===== src/rtl/parking_pkg.sv =====
// parking_pkg: shared state encoding and default limits for the parking gate controller
package parking_pkg;
  typedef enum logic [3:0] {
    IDLE, EN_A, EN_AB, EN_B, EX_B, EX_BA, EX_A, DENY, CLEAR
  } state_t;
  localparam int CAPACITY_DEF = 200;
  localparam int TIMEOUT_DEF  = 1000;
  function automatic logic gate_state(state_t s);
    return s inside {EN_A, EN_AB, EN_B, EX_B, EX_BA, EX_A};
  endfunction
endpackage


===== src/rtl/parking_sensor_sync.sv =====
// parking_sensor_sync: two-flop synchroniser for one beam sensor, plus optional debounce
// Ports: clk, reset (async active-low), raw (asynchronous sensor), filt (clean level)
// Debounce only when PARK_DEBOUNCE_EN is defined; filt then follows after DEBOUNCE_CYC equal samples.
module parking_sensor_sync
`ifdef PARK_DEBOUNCE_EN
  #(parameter int DEBOUNCE_CYC = 4)
`endif
(
  input  logic clk,
  input  logic reset,
  input  logic raw,
  output logic filt
);
  logic s1, s2;
  always_ff @(posedge clk or negedge reset)
    if (!reset) {s2, s1} <= 2'b00;
    else        {s2, s1} <= {s1, raw};
`ifdef PARK_DEBOUNCE_EN
  localparam int DW = $clog2(DEBOUNCE_CYC + 1);
  logic [DW-1:0] cnt;
  logic f;
  // any sample that agrees with the held level restarts the run, so short glitches never commit
  always_ff @(posedge clk or negedge reset)
    if (!reset) begin
      cnt <= '0;
      f   <= 1'b0;
    end else if (s2 == f) cnt <= '0;
    else if (cnt == DW'(DEBOUNCE_CYC - 1)) begin
      f   <= s2;
      cnt <= '0;
    end else cnt <= cnt + 1'b1;
  assign filt = f;
`else
  assign filt = s2;
`endif
endmodule


===== src/rtl/parking_gate_ctrl.sv =====
// parking_gate_ctrl: decodes beam order into entry/exit pulses and drives the barrier gate
// Ports: clk, reset (async active-low), a/b (outer/inner beams, async), count (occupancy),
//        inc/dec/deny (one-cycle pulses), gate_open, full (count >= CAPACITY, registered), busy
// Optional: PARK_DEBOUNCE_EN adds a DEBOUNCE_CYC-sample filter behind each synchroniser.
module parking_gate_ctrl
  import parking_pkg::*;
#(
  parameter int CNT_W       = 8,
  parameter int CAPACITY    = CAPACITY_DEF,
  parameter int TIMEOUT_CYC = TIMEOUT_DEF
`ifdef PARK_DEBOUNCE_EN
  , parameter int DEBOUNCE_CYC = 4
`endif
) (
  input  logic             clk,
  input  logic             reset,
  input  logic             a,
  input  logic             b,
  input  logic [CNT_W-1:0] count,
  output logic             inc,
  output logic             dec,
  output logic             gate_open,
  output logic             full,
  output logic             deny,
  output logic             busy
);
  localparam int TW = $clog2(TIMEOUT_CYC + 1);
  logic sa, sb;
  logic [1:0] ab;
  state_t state, nxt;
  logic [TW-1:0] tmr;
  logic hit, nxt_inc, nxt_dec, nxt_deny;
`ifdef PARK_DEBOUNCE_EN
  parking_sensor_sync #(.DEBOUNCE_CYC(DEBOUNCE_CYC)) u_sync_a (.clk(clk), .reset(reset), .raw(a), .filt(sa));
  parking_sensor_sync #(.DEBOUNCE_CYC(DEBOUNCE_CYC)) u_sync_b (.clk(clk), .reset(reset), .raw(b), .filt(sb));
`else
  parking_sensor_sync u_sync_a (.clk(clk), .reset(reset), .raw(a), .filt(sa));
  parking_sensor_sync u_sync_b (.clk(clk), .reset(reset), .raw(b), .filt(sb));
`endif
  assign ab   = {sa, sb};
  assign hit  = tmr == TW'(TIMEOUT_CYC);
  assign busy = state != IDLE;
  always_comb begin
    nxt = state;
    unique case (state)
      IDLE: case (ab)
        2'b10:   nxt = full ? DENY : EN_A;
        2'b01:   nxt = EX_B;
        2'b11:   nxt = CLEAR;
        default: nxt = IDLE;
      endcase
      EN_A:    nxt = ab == 2'b11 ? EN_AB : ab == 2'b00 ? IDLE  : EN_A;
      EN_AB:   nxt = ab == 2'b01 ? EN_B  : ab == 2'b10 ? EN_A  : EN_AB;
      EN_B:    nxt = ab == 2'b00 ? IDLE  : ab == 2'b11 ? EN_AB : EN_B;
      EX_B:    nxt = ab == 2'b11 ? EX_BA : ab == 2'b00 ? IDLE  : EX_B;
      EX_BA:   nxt = ab == 2'b10 ? EX_A  : ab == 2'b01 ? EX_B  : EX_BA;
      EX_A:    nxt = ab == 2'b00 ? IDLE  : ab == 2'b11 ? EX_BA : EX_A;
      default: nxt = ab == 2'b00 ? IDLE  : state;
    endcase
    // CLEAR is exempt so a saturated timer cannot pin it away from IDLE
    if (hit && !(state inside {IDLE, CLEAR})) nxt = CLEAR;
    nxt_inc  = state == EN_B && nxt == IDLE;
    nxt_dec  = state == EX_A && nxt == IDLE && count != '0;
    nxt_deny = state == IDLE && nxt == DENY;
  end
  always_ff @(posedge clk or negedge reset)
    if (!reset) begin
      state     <= IDLE;
      tmr       <= '0;
      inc       <= 1'b0;
      dec       <= 1'b0;
      deny      <= 1'b0;
      gate_open <= 1'b0;
      full      <= 1'b0;
    end else begin
      state     <= nxt;
      tmr       <= nxt != state ? '0 : (state != IDLE && !hit) ? tmr + 1'b1 : tmr;
      inc       <= nxt_inc;
      dec       <= nxt_dec;
      deny      <= nxt_deny;
      gate_open <= gate_state(nxt);
      full      <= 32'(count) >= 32'(CAPACITY);
    end
endmodule

===== config.mk =====
export PLATFORM = asap7
export DESIGN_NAME = parking_gate_ctrl
export DESIGN_NICKNAME = d
export VERILOG_FILES = /design/src/rtl/parking_pkg.sv /design/src/rtl/parking_sensor_sync.sv /design/src/rtl/parking_gate_ctrl.sv
export SDC_FILE = /design/constraint.sdc
export NUM_CORES = 1
export LEC_CHECK = 0
export BUFFER_PORTS_ARGS = -buffer_cell BUFx2_ASAP7_75t_R
export CORE_UTILIZATION = 25
export CORNER = BC
export DETAILED_ROUTE_END_ITERATION = 10
export PLACE_DENSITY = 0.48
export SLEW_MARGIN = 10
export SYNTH_ARGS = -nofsm -noshare
export SYNTH_HDL_FRONTEND = slang
export SYNTH_HIERARCHICAL = 1
export SYNTH_MINIMUM_KEEP_SIZE = 0
export SYNTH_SLANG_ARGS = --single-unit

===== constraint.sdc =====
# times in ps, capacitances in fF
create_clock -name clk -period 255 [get_ports clk]
set_input_delay 51 -clock clk [delete_from_list [all_inputs] [get_ports clk]]
set_output_delay 51 -clock clk [all_outputs]
set_load 1 [all_outputs]

# After elaboration in Yosys (flattened, before gate mapping)
# Index checks and enable logic that the tools add are counted.
[op_classes]
addsub = 1
n_mul = 0
div_mod_pow = 0
magnitude_cmp = 1
eq_ne = 19
shifts = 0
muxes = 19
bitwise = 0
reduce_logical = 16
[ops]
columns = ["operator", "count"]
rows = [
  ["$eq A4 B3 Y1 const B", 7],
  ["$pmux W4 S7", 1],
  ["$mux W10", 2],
  ["$eq A4 B2 Y1 const B", 4],
  ["$mux W2", 6],
  ["$mux W3", 4],
  ["$pmux W4 S3", 1],
  ["$add A10 B1 Y10 const B", 1],
  ["$eq A10 B10 Y1 const B", 1],
  ["$eq A4 B1 Y1 const B", 2],
  ["$ge A8 B8 Y1 const B", 1],
  ["$logic_not A4 Y1", 2],
  ["$mux W4", 2],
  ["$reduce_bool A8 Y1", 1],
  ["$logic_and A1 B1 Y1", 6],
  ["$reduce_bool A6 Y1", 1],
  ["$eq A2 B2 Y1 const B", 2],
  ["$eq A4 B4 Y1 const B", 1],
  ["$ne A4 B4 Y1", 1],
  ["$reduce_bool A2 Y1", 2],
  ["$reduce_bool A4 Y1", 1],
  ["$mux W1", 3],
  ["$eq A2 B1 Y1 const B", 1],
  ["$logic_not A1 Y1", 2],
  ["$logic_not A2 Y1", 1],
]
[word_totals]
reg_bits = 23
latchBits = 0
ramBits = 0
rom_bits = 0
in_bits = 12
output_inout_bits = 6
wordCells = 67
n_memories = 0

# Depth between registers and ports, before layout
# Gate-level depths: netlist (run 1).
[logic_depth]
ltp_word = 8
ltp_mapped = 9
ltp_nobuf = 7

# Hierarchy
# Netlist (run 1), hierarchy kept.
[by_module_without_submodules]
columns = ["module", "n_inst", "cells_per_inst", "area_each_um2", "seq_area_each_um2"]
rows = [
  ["parking_gate_ctrl", 1, 154, 20.529, 7.203],
  ["parking_sensor_sync", 2, 5, 0.948, 0.758],
]

# Worst setup path before layout (run 1)
# Ideal clock, no wire load.
[synth_timing]
path_type = "register to register"
startpoint = "register state[3]"
endpoint = "register tmr[9]"
setup_time_ps = 15.0
t_arrival_ps = 215.4
required_time_ps = 240.0
slack_ps = 24.7
path_stages_with_launch = 9
path_buffers = 2
period_less_slack_ps = 230.3
cell_sequence = "DFFASRHQNx1 BUFx6f AND4x2 OR4x2 BUFx2 OR3x1 XOR2x2 AND3x1 AND4x1"
[synth_between]
elab_chain_cells = 7
word_cells_on_any_way = 19
cone_classes = "8 x eq/ne; 4 x mux; 7 x reduce/logical"
[synth_lines]
columns = ["item", "line_no", "text"]
rows = [
  ["from (decl)", "parking_gate_ctrl.sv:30", "state_t state, nxt;"],
  ["from (signal assigned)", "parking_gate_ctrl.sv:76", "state <= nxt;"],
  ["$eq A4 B4 Y1 or $logic_not A4 Y1 (tied branches)", "parking_gate_ctrl.sv:61, parking_gate_ctrl.sv:45", ""],
  ["$reduce_bool A2 Y1", "parking_gate_ctrl.sv:61", "if (hit && !(state inside {IDLE, CLEAR})) nxt = CLEAR;"],
  ["$logic_not A1 Y1", "parking_gate_ctrl.sv:61", ""],
  ["$logic_and A1 B1 Y1", "parking_gate_ctrl.sv:61", ""],
  ["$mux W4", "parking_gate_ctrl.sv:61", ""],
  ["$ne A4 B4 Y1", "parking_gate_ctrl.sv:77", "tmr <= nxt != state ? '0 : (state != IDLE && !hit) ? tmr + 1'b1 : tmr;"],
  ["$mux W10 or $reduce_bool A2 Y1 (tied branches)", "--", ""],
  ["to (signal assigned)", "parking_gate_ctrl.sv:77", ""],
  ["to (decl)", "parking_gate_ctrl.sv:31", "logic [TW-1:0] tmr;"],
]
# Parallel ways exist; a longest one is shown, timed or not.
# A chain may end at the register's enable or synchronous reset.

# Final worst setup path (run 1)
[layout_timing]
startpoint = "register state[1]"
endpoint = "register tmr[1]"
# The elaborated chain is that of the path after synthesis.

==> results of run 1 <==
synth_stat cells:
cell type / count / area, um2
AND2x2: 8 / 0.700
AND3x1: 8 / 0.700
AND3x2: 4 / 0.408
AND4x1: 6 / 0.612
AND4x2: 6 / 0.700
AND5x1: 5 / 0.583
AO21x1: 2 / 0.175
AO221x1: 1 / 0.146
AO32x1: 1 / 0.117
AOI21x1: 1 / 0.117
AOI221x1: 1 / 0.204
BUFx2: 5 / 0.365
BUFx3: 2 / 0.175
BUFx4f: 1 / 0.117
BUFx6f: 1 / 0.146
DFFASRHQNx1: 23 / 8.72
INVx1: 13 / 0.569
INVx3: 4 / 0.292
NAND2x1: 11 / 0.962
NAND3x1: 3 / 0.481
NOR2x1: 8 / 0.700
NOR3x1: 1 / 0.160
OA211x2: 3 / 0.350
OA21x2: 6 / 0.612
OA22x2: 1 / 0.146
OA33x2: 3 / 0.437
OAI21x1: 5 / 0.583
OR2x2: 7 / 0.612
OR2x4: 1 / 0.117
OR3x1: 10 / 0.875
OR3x4: 1 / 0.131
OR4x1: 2 / 0.204
OR4x2: 1 / 0.117
TIEHIx1: 3 / 0.131
XNOR2x2: 2 / 0.321
XOR2x2: 4 / 0.642
through the flow:
step	worst slack, ps	hold WS, ps	total power (W)	instance area (um2)
finish	7.88	10.4	0.000644	27.1
global route	4.12	7.59	0.000672	27.1
CTS	9.56	9.15	0.000647	27.1
detailed placement	14.3	34.5	0.000561	26.7
global placement	14.0	34.3	0.000565	26.7
floorplan	24.7	34.1	0.000496	23.3
report_power, final:
group          internal [W]  total [W]  switching (W)
registers          0.000125   0.000163      0.0000378
clock network     0.0000427  0.0000850      0.0000422
logic              0.000185   0.000396       0.000211
total              0.000353   0.000644       0.000291
cells by family after synthesis:
kind of cell | share of synthesized area [%]
AND/OR/NAND/NOR | 36.0
buffers and inverters | 7.41
AO/OA/AOI/OAI | 12.9
flip-flops | 38.9
XOR/XNOR | 4.29
other | 0.585
cell type report:
cell class / instances / share of cell area [%]
sequential: 23 / 32.1
tap: 68 / 7.31
multi-input combinational: 112 / 43.9
clock buffer: 4 / 1.67
inverter: 17 / 3.17
tie: 23 / 3.71
timing repair buffer: 28 / 8.11
routing by layer:
metal / track usage [%] / up-vias / share of wire (%)
M1: - / 640 / -
M2: 9.76 / 934 / 41
M3: 8.22 / 74 / 48
M4: 0.751 / 16 / 5.9
M5: 1.90 / 0 / 4.5
M6: 0 / 0 / 0
M7: 0 / - / 0
worst max-delay path, cell delays in order (launching register included):
cell         delay (ps)
DFFASRHQNx1          67
AND4x2               42
AND4x2               29
OR2x2                17
OA33x2               26
AND5x1               29
AND3x2               20
worst paths after layout:
path	cells after the start	endpoint	from	slack (ps)
max	6	tmr[1]$_DFFE_PN0P_	state[1]$_DFF_PN0_	8
min in group asynchronous	1	tmr[5]$_DFFE_PN0P_	reset	20
min reg2reg	1	u_sync_a/filt$_DFF_PN0_	u_sync_a/s1$_DFF_PN0_	35
max in group asynchronous	1	inc$_DFF_PN0_	reset	216
max reg2reg	6	tmr[1]$_DFFE_PN0P_	state[1]$_DFF_PN0_	8
min	1	u_sync_b/s1$_DFF_PN0_	b	10
==> results_dict.tcl, run 1 <==
set metrics [dict create \
    cap_violations 0 \
    leakagePower_nw 13.8 \
    finalSetupViolCount 0 \
    finalNetCount 220 \
    largest_reg_flops 10 \
    numCtsBuffers 3 \
    vdd_ir_drop_max_uv 4080 \
    min_period_ps 247 \
    final_cells 275 \
    firstDrtPassIters 2 \
    area_growth_pct 21.0 \
    cp_data_arrival_time_ps 271 \
    synth_warnings 34 \
    grt_pass1_wl_um 734 \
    cts_tree "built" \
    route.m4.wl_um 26 \
    start_util_pct 26.0 \
    drc 0 \
    wl_m2_um 182 \
    clkSinkCount 23 \
    viasPerCell 6.05 \
    ys_types 36 \
    dp_hpwl_um 338 \
    syn-cell-area_um2 22.4 \
    fin_crit_sh_pct 96.9 \
    clock_path_buffers 2 \
    port_buffers 17 \
    grt_max_degree 24 \
    register_area_um2 8.72 \
    coreArea_um2 86.3 \
    hold_class "in2reg" \
    path_clk_slew_ps 30 \
    fin_tns_setup_ps 0 \
    path_max_fanout 9 \
    antenna_left 0 \
    clock_tree.root_cell "BUFx2" \
    antenna_cells 0 \
    power_density_mw_per_mm2 23700 \
    holdBufCountCts 0 \
    critical_path_class "reg2reg" \
    drt-total-wl_um 444 \
    reg_top3 "tmr x10, state x4" \
    drt-wirelength-per-cell_um 1.61 \
    rows 34 \
    die_x_um 11.5 \
    tightest_slew_ps 75.7 \
    postCtsSetupBuffers 0 \
    slew_headroom_pct 76.3 \
    io_pins 18 \
    final_cell_mix "DFFASRHQNx1 (23), TIEHIx1 (23), BUFx2 (20)" \
    gp_congestion 0.561 \
    avgSynthCellArea_um2 0.137 \
    die_y_um 11.5 \
    finalMaxSlewViolations 0 \
    fmax_mhz 4050 \
    largest_register "tmr" \
    clk_latency_ps 36 \
    grtUsageTotal_pct 4.23 \
    postSynthCellCount 164 \
    cts.repair.resized 0 \
    vias 1664 \
    ys_seq_area_share_pct 38.9 \
    grt_pass1_vias 1556 \
    drt-initial-drc-count 53 \
    synth-seq-cells 23 \
    finalHoldViolCount 0 \
    final_core_util_pct 31.5 \
    crit_required_ps 279 \
    multi_input_comb_area_um2 11.9 \
    fin_skew_ps 3.04 \
    grt_overflow 0 \
    wl_m3_um 214 \
    place_inst 271 \
    fill_cells 423 \
    htree_levels 1 \
    outcome "complete, no violations" \
    end_kind "flip-flop" \
    drive_gt1_share_pct 40.1 \
    dieArea_um2 132 \
    startpoint_type "flip-flop" \
    rsz0062_at_grt "false" \
]
No activity file was read; power rests on OpenSTA's default activity.
==> run 2, diff against run 1 <==
Settings changed: CORE_MARGIN set to 1.5.
==> results_dict.tcl, run 2 (synthesis gave the netlist of run 1 again) <==
set metrics [dict create \
    dp_hpwl_um 335 \
    wl_m3_um 222 \
    tightest_slew_ps 76.7 \
    finalNetCount 219 \
    crit_path_max_incr_delay_ps 46 \
    min_path_cells 1 \
    crit_slowest_cell "DFFASRHQNx1" \
    die_x_um 12.5 \
    area_growth_pct 20.2 \
    cp_data_arrival_time_ps 264 \
    die_y_um 12.5 \
    fin_skew_ps 2.78 \
    r2r-start "state[0]$_DFF_PN0_" \
    cap_violations 0 \
    cts_tree "built" \
    largest_register "tmr" \
    stdcell_area_um2 26.9 \
    vdd_ir_drop_max_uv 5040 \
    antenna_left 0 \
    outcome "complete, no violations" \
    holdBufCountCts 0 \
    crit_chain "BUFx6f -> AND4x2 -> OR4x2 -> OR3x1 -> XOR2x2 -> AND3x1 -> AND4x1" \
    gp_congestion 0.521 \
    min_period_ps 241 \
    start_util_pct 25.8 \
    cts.repair.resized 0 \
    largest_reg_flops 10 \
    firstDrtPassIters 2 \
    io_pins 18 \
    fmax_mhz 4140 \
    worstHoldEndpoint "u_sync_b/s1$_DFF_PN0_" \
    fill_cells 418 \
    route.m4.wl_um 20 \
    crit_required_ps 278 \
    clk_latency_ps 35 \
    drive_gt1_share_pct 39.8 \
    grt_overflow 0 \
    fin_tns_setup_ps 0 \
    postCtsSetupBuffers 0 \
    grt_max_degree 24 \
    final_cell_mix "DFFASRHQNx1 (23), TIEHIx1 (23), BUFx2 (21)" \
    reg2reg_setup_slack_ps 14 \
    antenna_cells 0 \
    path_max_fanout 14 \
    dieArea_um2 156 \
    viasPerCell 6.14 \
    clock_path_buffers 2 \
    numCtsBuffers 3 \
    top_layer_used "M5" \
    grtUsageTotal_pct 3.49 \
    worst-r2r-cell-count 7 \
    grt_pass1_wl_um 710 \
    hold_class "in2reg" \
    r2r_end "tmr[9]$_DFFE_PN0P_" \
    finalSetupViolCount 0 \
    slew_headroom_pct 76.0 \
    drt-total-wl_um 436 \
    port_buffers 17 \
    vias 1681 \
    rows 34 \
    worstHoldStart "b" \
    coreArea_um2 86.8 \
    power_density_mw_per_mm2 23000 \
    clock_tree.root_cell "BUFx2" \
    drt-initial-drc-count 55 \
    end_kind "flip-flop" \
    critical_path_class "reg2reg" \
    leakagePower_nw 13.6 \
    grt_pass1_vias 1526 \
    rsz0062_at_grt "false" \
    drc 0 \
    path_clk_slew_ps 28 \
    finalMaxSlewViolations 0 \
    fin_crit_sh_pct 94.7 \
    reg_top3 "tmr x10, state x4" \
    finalHoldViolCount 0 \
    htree_levels 1 \
    drt-wirelength-per-cell_um 1.59 \
    place_area_um2 26.7 \
    wl_m2_um 167 \
    clkSinkCount 23 \
    startpoint_type "flip-flop" \
]
-- run 2: layer usage --
layer	vias to the layer above	global-route usage (%)
M7	-	0
M6	0	0
M5	0	1.55
M4	17	0.417
M3	91	7.31
M2	935	7.61
M1	638	-
-- run 2: worst max-delay path by stage --
stage | start | end | cells past startpoint
4_1_cts | state[1]$_DFF_PN0_ | tmr[9]$_DFFE_PN0P_ | 6
5_1_grt | state[0]$_DFF_PN0_ | tmr[9]$_DFFE_PN0P_ | 7
6_report | state[0]$_DFF_PN0_ | tmr[9]$_DFFE_PN0P_ | 7
2_1_floorplan | state[3]$_DFF_PN0_ | tmr[9]$_DFFE_PN0P_ | 8
3_5_place_dp | state[1]$_DFF_PN0_ | tmr[7]$_DFFE_PN0P_ | 6
3_3_place_gp | state[1]$_DFF_PN0_ | tmr[1]$_DFFE_PN0P_ | 6
-- run 2: critical path: cells and delay by family (launching register included) --
kind | cells | cell delay, ps
buffers and inverters | 1 | 19
XOR/XNOR | 1 | 25
flip-flops | 1 | 46
AND/OR/NAND/NOR | 5 | 133
-- run 2: power breakdown --
group | switching [W] | internal, W | total (W) | leakage (nW)
clock network | 0.0000411 | 0.0000211 | 0.0000622 | 0.174
registers | 0.0000223 | 0.000125 | 0.000147 | 2.45
logic | 0.000225 | 0.000186 | 0.000411 | 11.0
total | 0.000288 | 0.000333 | 0.000621 | 13.6
-- run 2: final cells by class --
type,instances,area [um2],area share (%)
multi-input cells,112,11.9,44.2
flip-flops and latches,23,8.72,32.4
repair buffers,27,2.17,8.06
well taps,68,1.98,7.36
tie cells,23,1.01,3.73
inverters,17,0.860,3.19
clock buffers,4,0.292,1.08
-- run 2: per-stage QoR --
step / setup WS (ps) / total power [W] / utilization (%) / hold WS, ps / std cells
5_1_grt: 9.41 / 0.000648 / 31.1 / 8.01 / 274
2_1_floorplan: 24.7 / 0.000496 / - / 34.1 / 184
6_report: 13.5 / 0.000621 / 31.1 / 11.0 / 274
3_3_place_gp: 19.2 / 0.000568 / 30.7 / 34.3 / 270
3_5_place_dp: 21.9 / 0.000560 / 30.7 / 34.4 / 270
4_1_cts: 17.0 / 0.000623 / 31.1 / 9.98 / 274
==> run 3, diff against run 2 <==
Settings changed: REMOVE_ABC_BUFFERS set to 1.
==> results_dict.tcl, run 3 (synthesis gave the netlist of run 1 again) <==
set metrics [dict create \
    htree_levels 1 \
    grt_pass1_wl_um 739 \
    r2r-start "state[0]$_DFF_PN0_" \
    finalNetCount 220 \
    grt_max_degree 24 \
    io_pins 18 \
    critPathCapture "tmr[8]$_DFFE_PN0P_" \
    grtUsageTotal_pct 3.73 \
    drt-initial-drc-count 52 \
    fin_crit_sh_pct 95.3 \
    min_period_ps 243 \
    firstDrtPassIters 2 \
    vdd_ir_drop_max_uv 5000 \
    place_inst 271 \
    postCtsSetupBuffers 0 \
    clock_tree.root_cell "BUFx2" \
    start_util_pct 25.8 \
    path_clk_slew_ps 29 \
    dieArea_um2 156 \
    largest_reg_flops 10 \
    setup_ws_ps 11.9 \
    finalMaxSlewViolations 0 \
    grt_overflow 0 \
    crit_required_ps 279 \
    fmax_mhz 4110 \
    cap_violations 0 \
    antenna_cells 0 \
    r2r_end "tmr[8]$_DFFE_PN0P_" \
    die_y_um 12.5 \
    end_kind "flip-flop" \
    cts.repair.resized 0 \
    largest_register "tmr" \
    drt-wirelength-per-cell_um 1.67 \
    dp_hpwl_um 350 \
    drive_gt1_share_pct 40.1 \
    clock_path_buffers 2 \
    fin_hold_ws_ps 10.2 \
    die_x_um 12.5 \
    critical_path_class "reg2reg" \
    rsz0062_at_grt "false" \
    fin_skew_ps 3.64 \
    port_buffers 17 \
    startpoint_type "flip-flop" \
    tightest_slew_ps 78.9 \
    power_density_mw_per_mm2 23900 \
    antenna_left 0 \
    reg2reg_setup_slack_ps 12 \
    coreArea_um2 86.8 \
    path_max_fanout 10 \
    worst-r2r-cell-count 6 \
    cp_data_arrival_time_ps 267 \
    fin_tns_setup_ps 0 \
    crit_start "state[0]$_DFF_PN0_" \
    drt-total-wl_um 460 \
    stdcell_area_um2 27.1 \
    gp_congestion 0.556 \
    fill_cells 423 \
    numCtsBuffers 3 \
    outcome "complete, no violations" \
    final_cell_mix "DFFASRHQNx1 (23), TIEHIx1 (23), BUFx2 (20)" \
    cts_tree "built" \
    clk_latency_ps 37 \
    finalHoldViolCount 0 \
    slew_headroom_pct 75.4 \
    reg_top3 "tmr x10, state x4" \
    vias 1639 \
    drc 0 \
    grt_pass1_vias 1572 \
    leakagePower_nw 13.8 \
    place_area_um2 26.7 \
    final_cells 275 \
    dp_slack_ps 17.3 \
    rows 34 \
    clkSinkCount 23 \
    viasPerCell 5.96 \
    hold_class "in2reg" \
    finalSetupViolCount 0 \
    holdBufCountCts 0 \
    area_growth_pct 21.0 \
]
run 3: report_power, final:
part	switching (W)	internal [W]
Clock	0.0000436	0.0000428
Sequential	0.0000242	0.000125
Combinational	0.000226	0.000186
Total	0.000294	0.000354
run 3: worst min path at each step:
stage | to | from | cells past startpoint
after floorplan | dec$_DFF_PN0_ | reset | 0
after global placement | u_sync_b/filt$_DFF_PN0_ | u_sync_b/s1$_DFF_PN0_ | 1
after detailed placement | u_sync_b/filt$_DFF_PN0_ | u_sync_b/s1$_DFF_PN0_ | 1
after CTS | u_sync_a/s1$_DFF_PN0_ | a | 1
after global routing | u_sync_a/s1$_DFF_PN0_ | a | 1
final | u_sync_a/s1$_DFF_PN0_ | a | 1
run 3: area by class of cell:
cell class                 instances  area [um2]  share of cell area (%)
multi-input combinational        112        11.9                    43.9
sequential                        23        8.72                    32.1
timing repair buffer              28        2.20                    8.11
tap                               68        1.98                    7.31
tie                               23        1.01                    3.71
inverter                          17       0.860                    3.17
clock buffer                       4       0.452                    1.67
run 3: critical path, cell delays in order (launching register included):
cell and delay [ps]:
DFFASRHQNx1 65, NAND3x1 27, AND4x1 29, AOI221x1 21, XNOR2x2 35, AND5x1 32
AND3x2 20
run 3: per-stage QoR:
step                      utilization, %  total power, W
after floorplan                        -        0.000469
after global placement              30.8        0.000567
after detailed placement            30.8        0.000563
after CTS                           31.3        0.000649
after global routing                31.3        0.000675
final                               31.3        0.000648
run 3: metal layers:
metal,GRT usage [%],part of all wire [%],wire length [um]
M2,9.04,43,196
M3,7.05,46,213
M4,0.599,6.3,29
M5,1.53,4.6,21
M6,0,0,0
M7,0,0,0
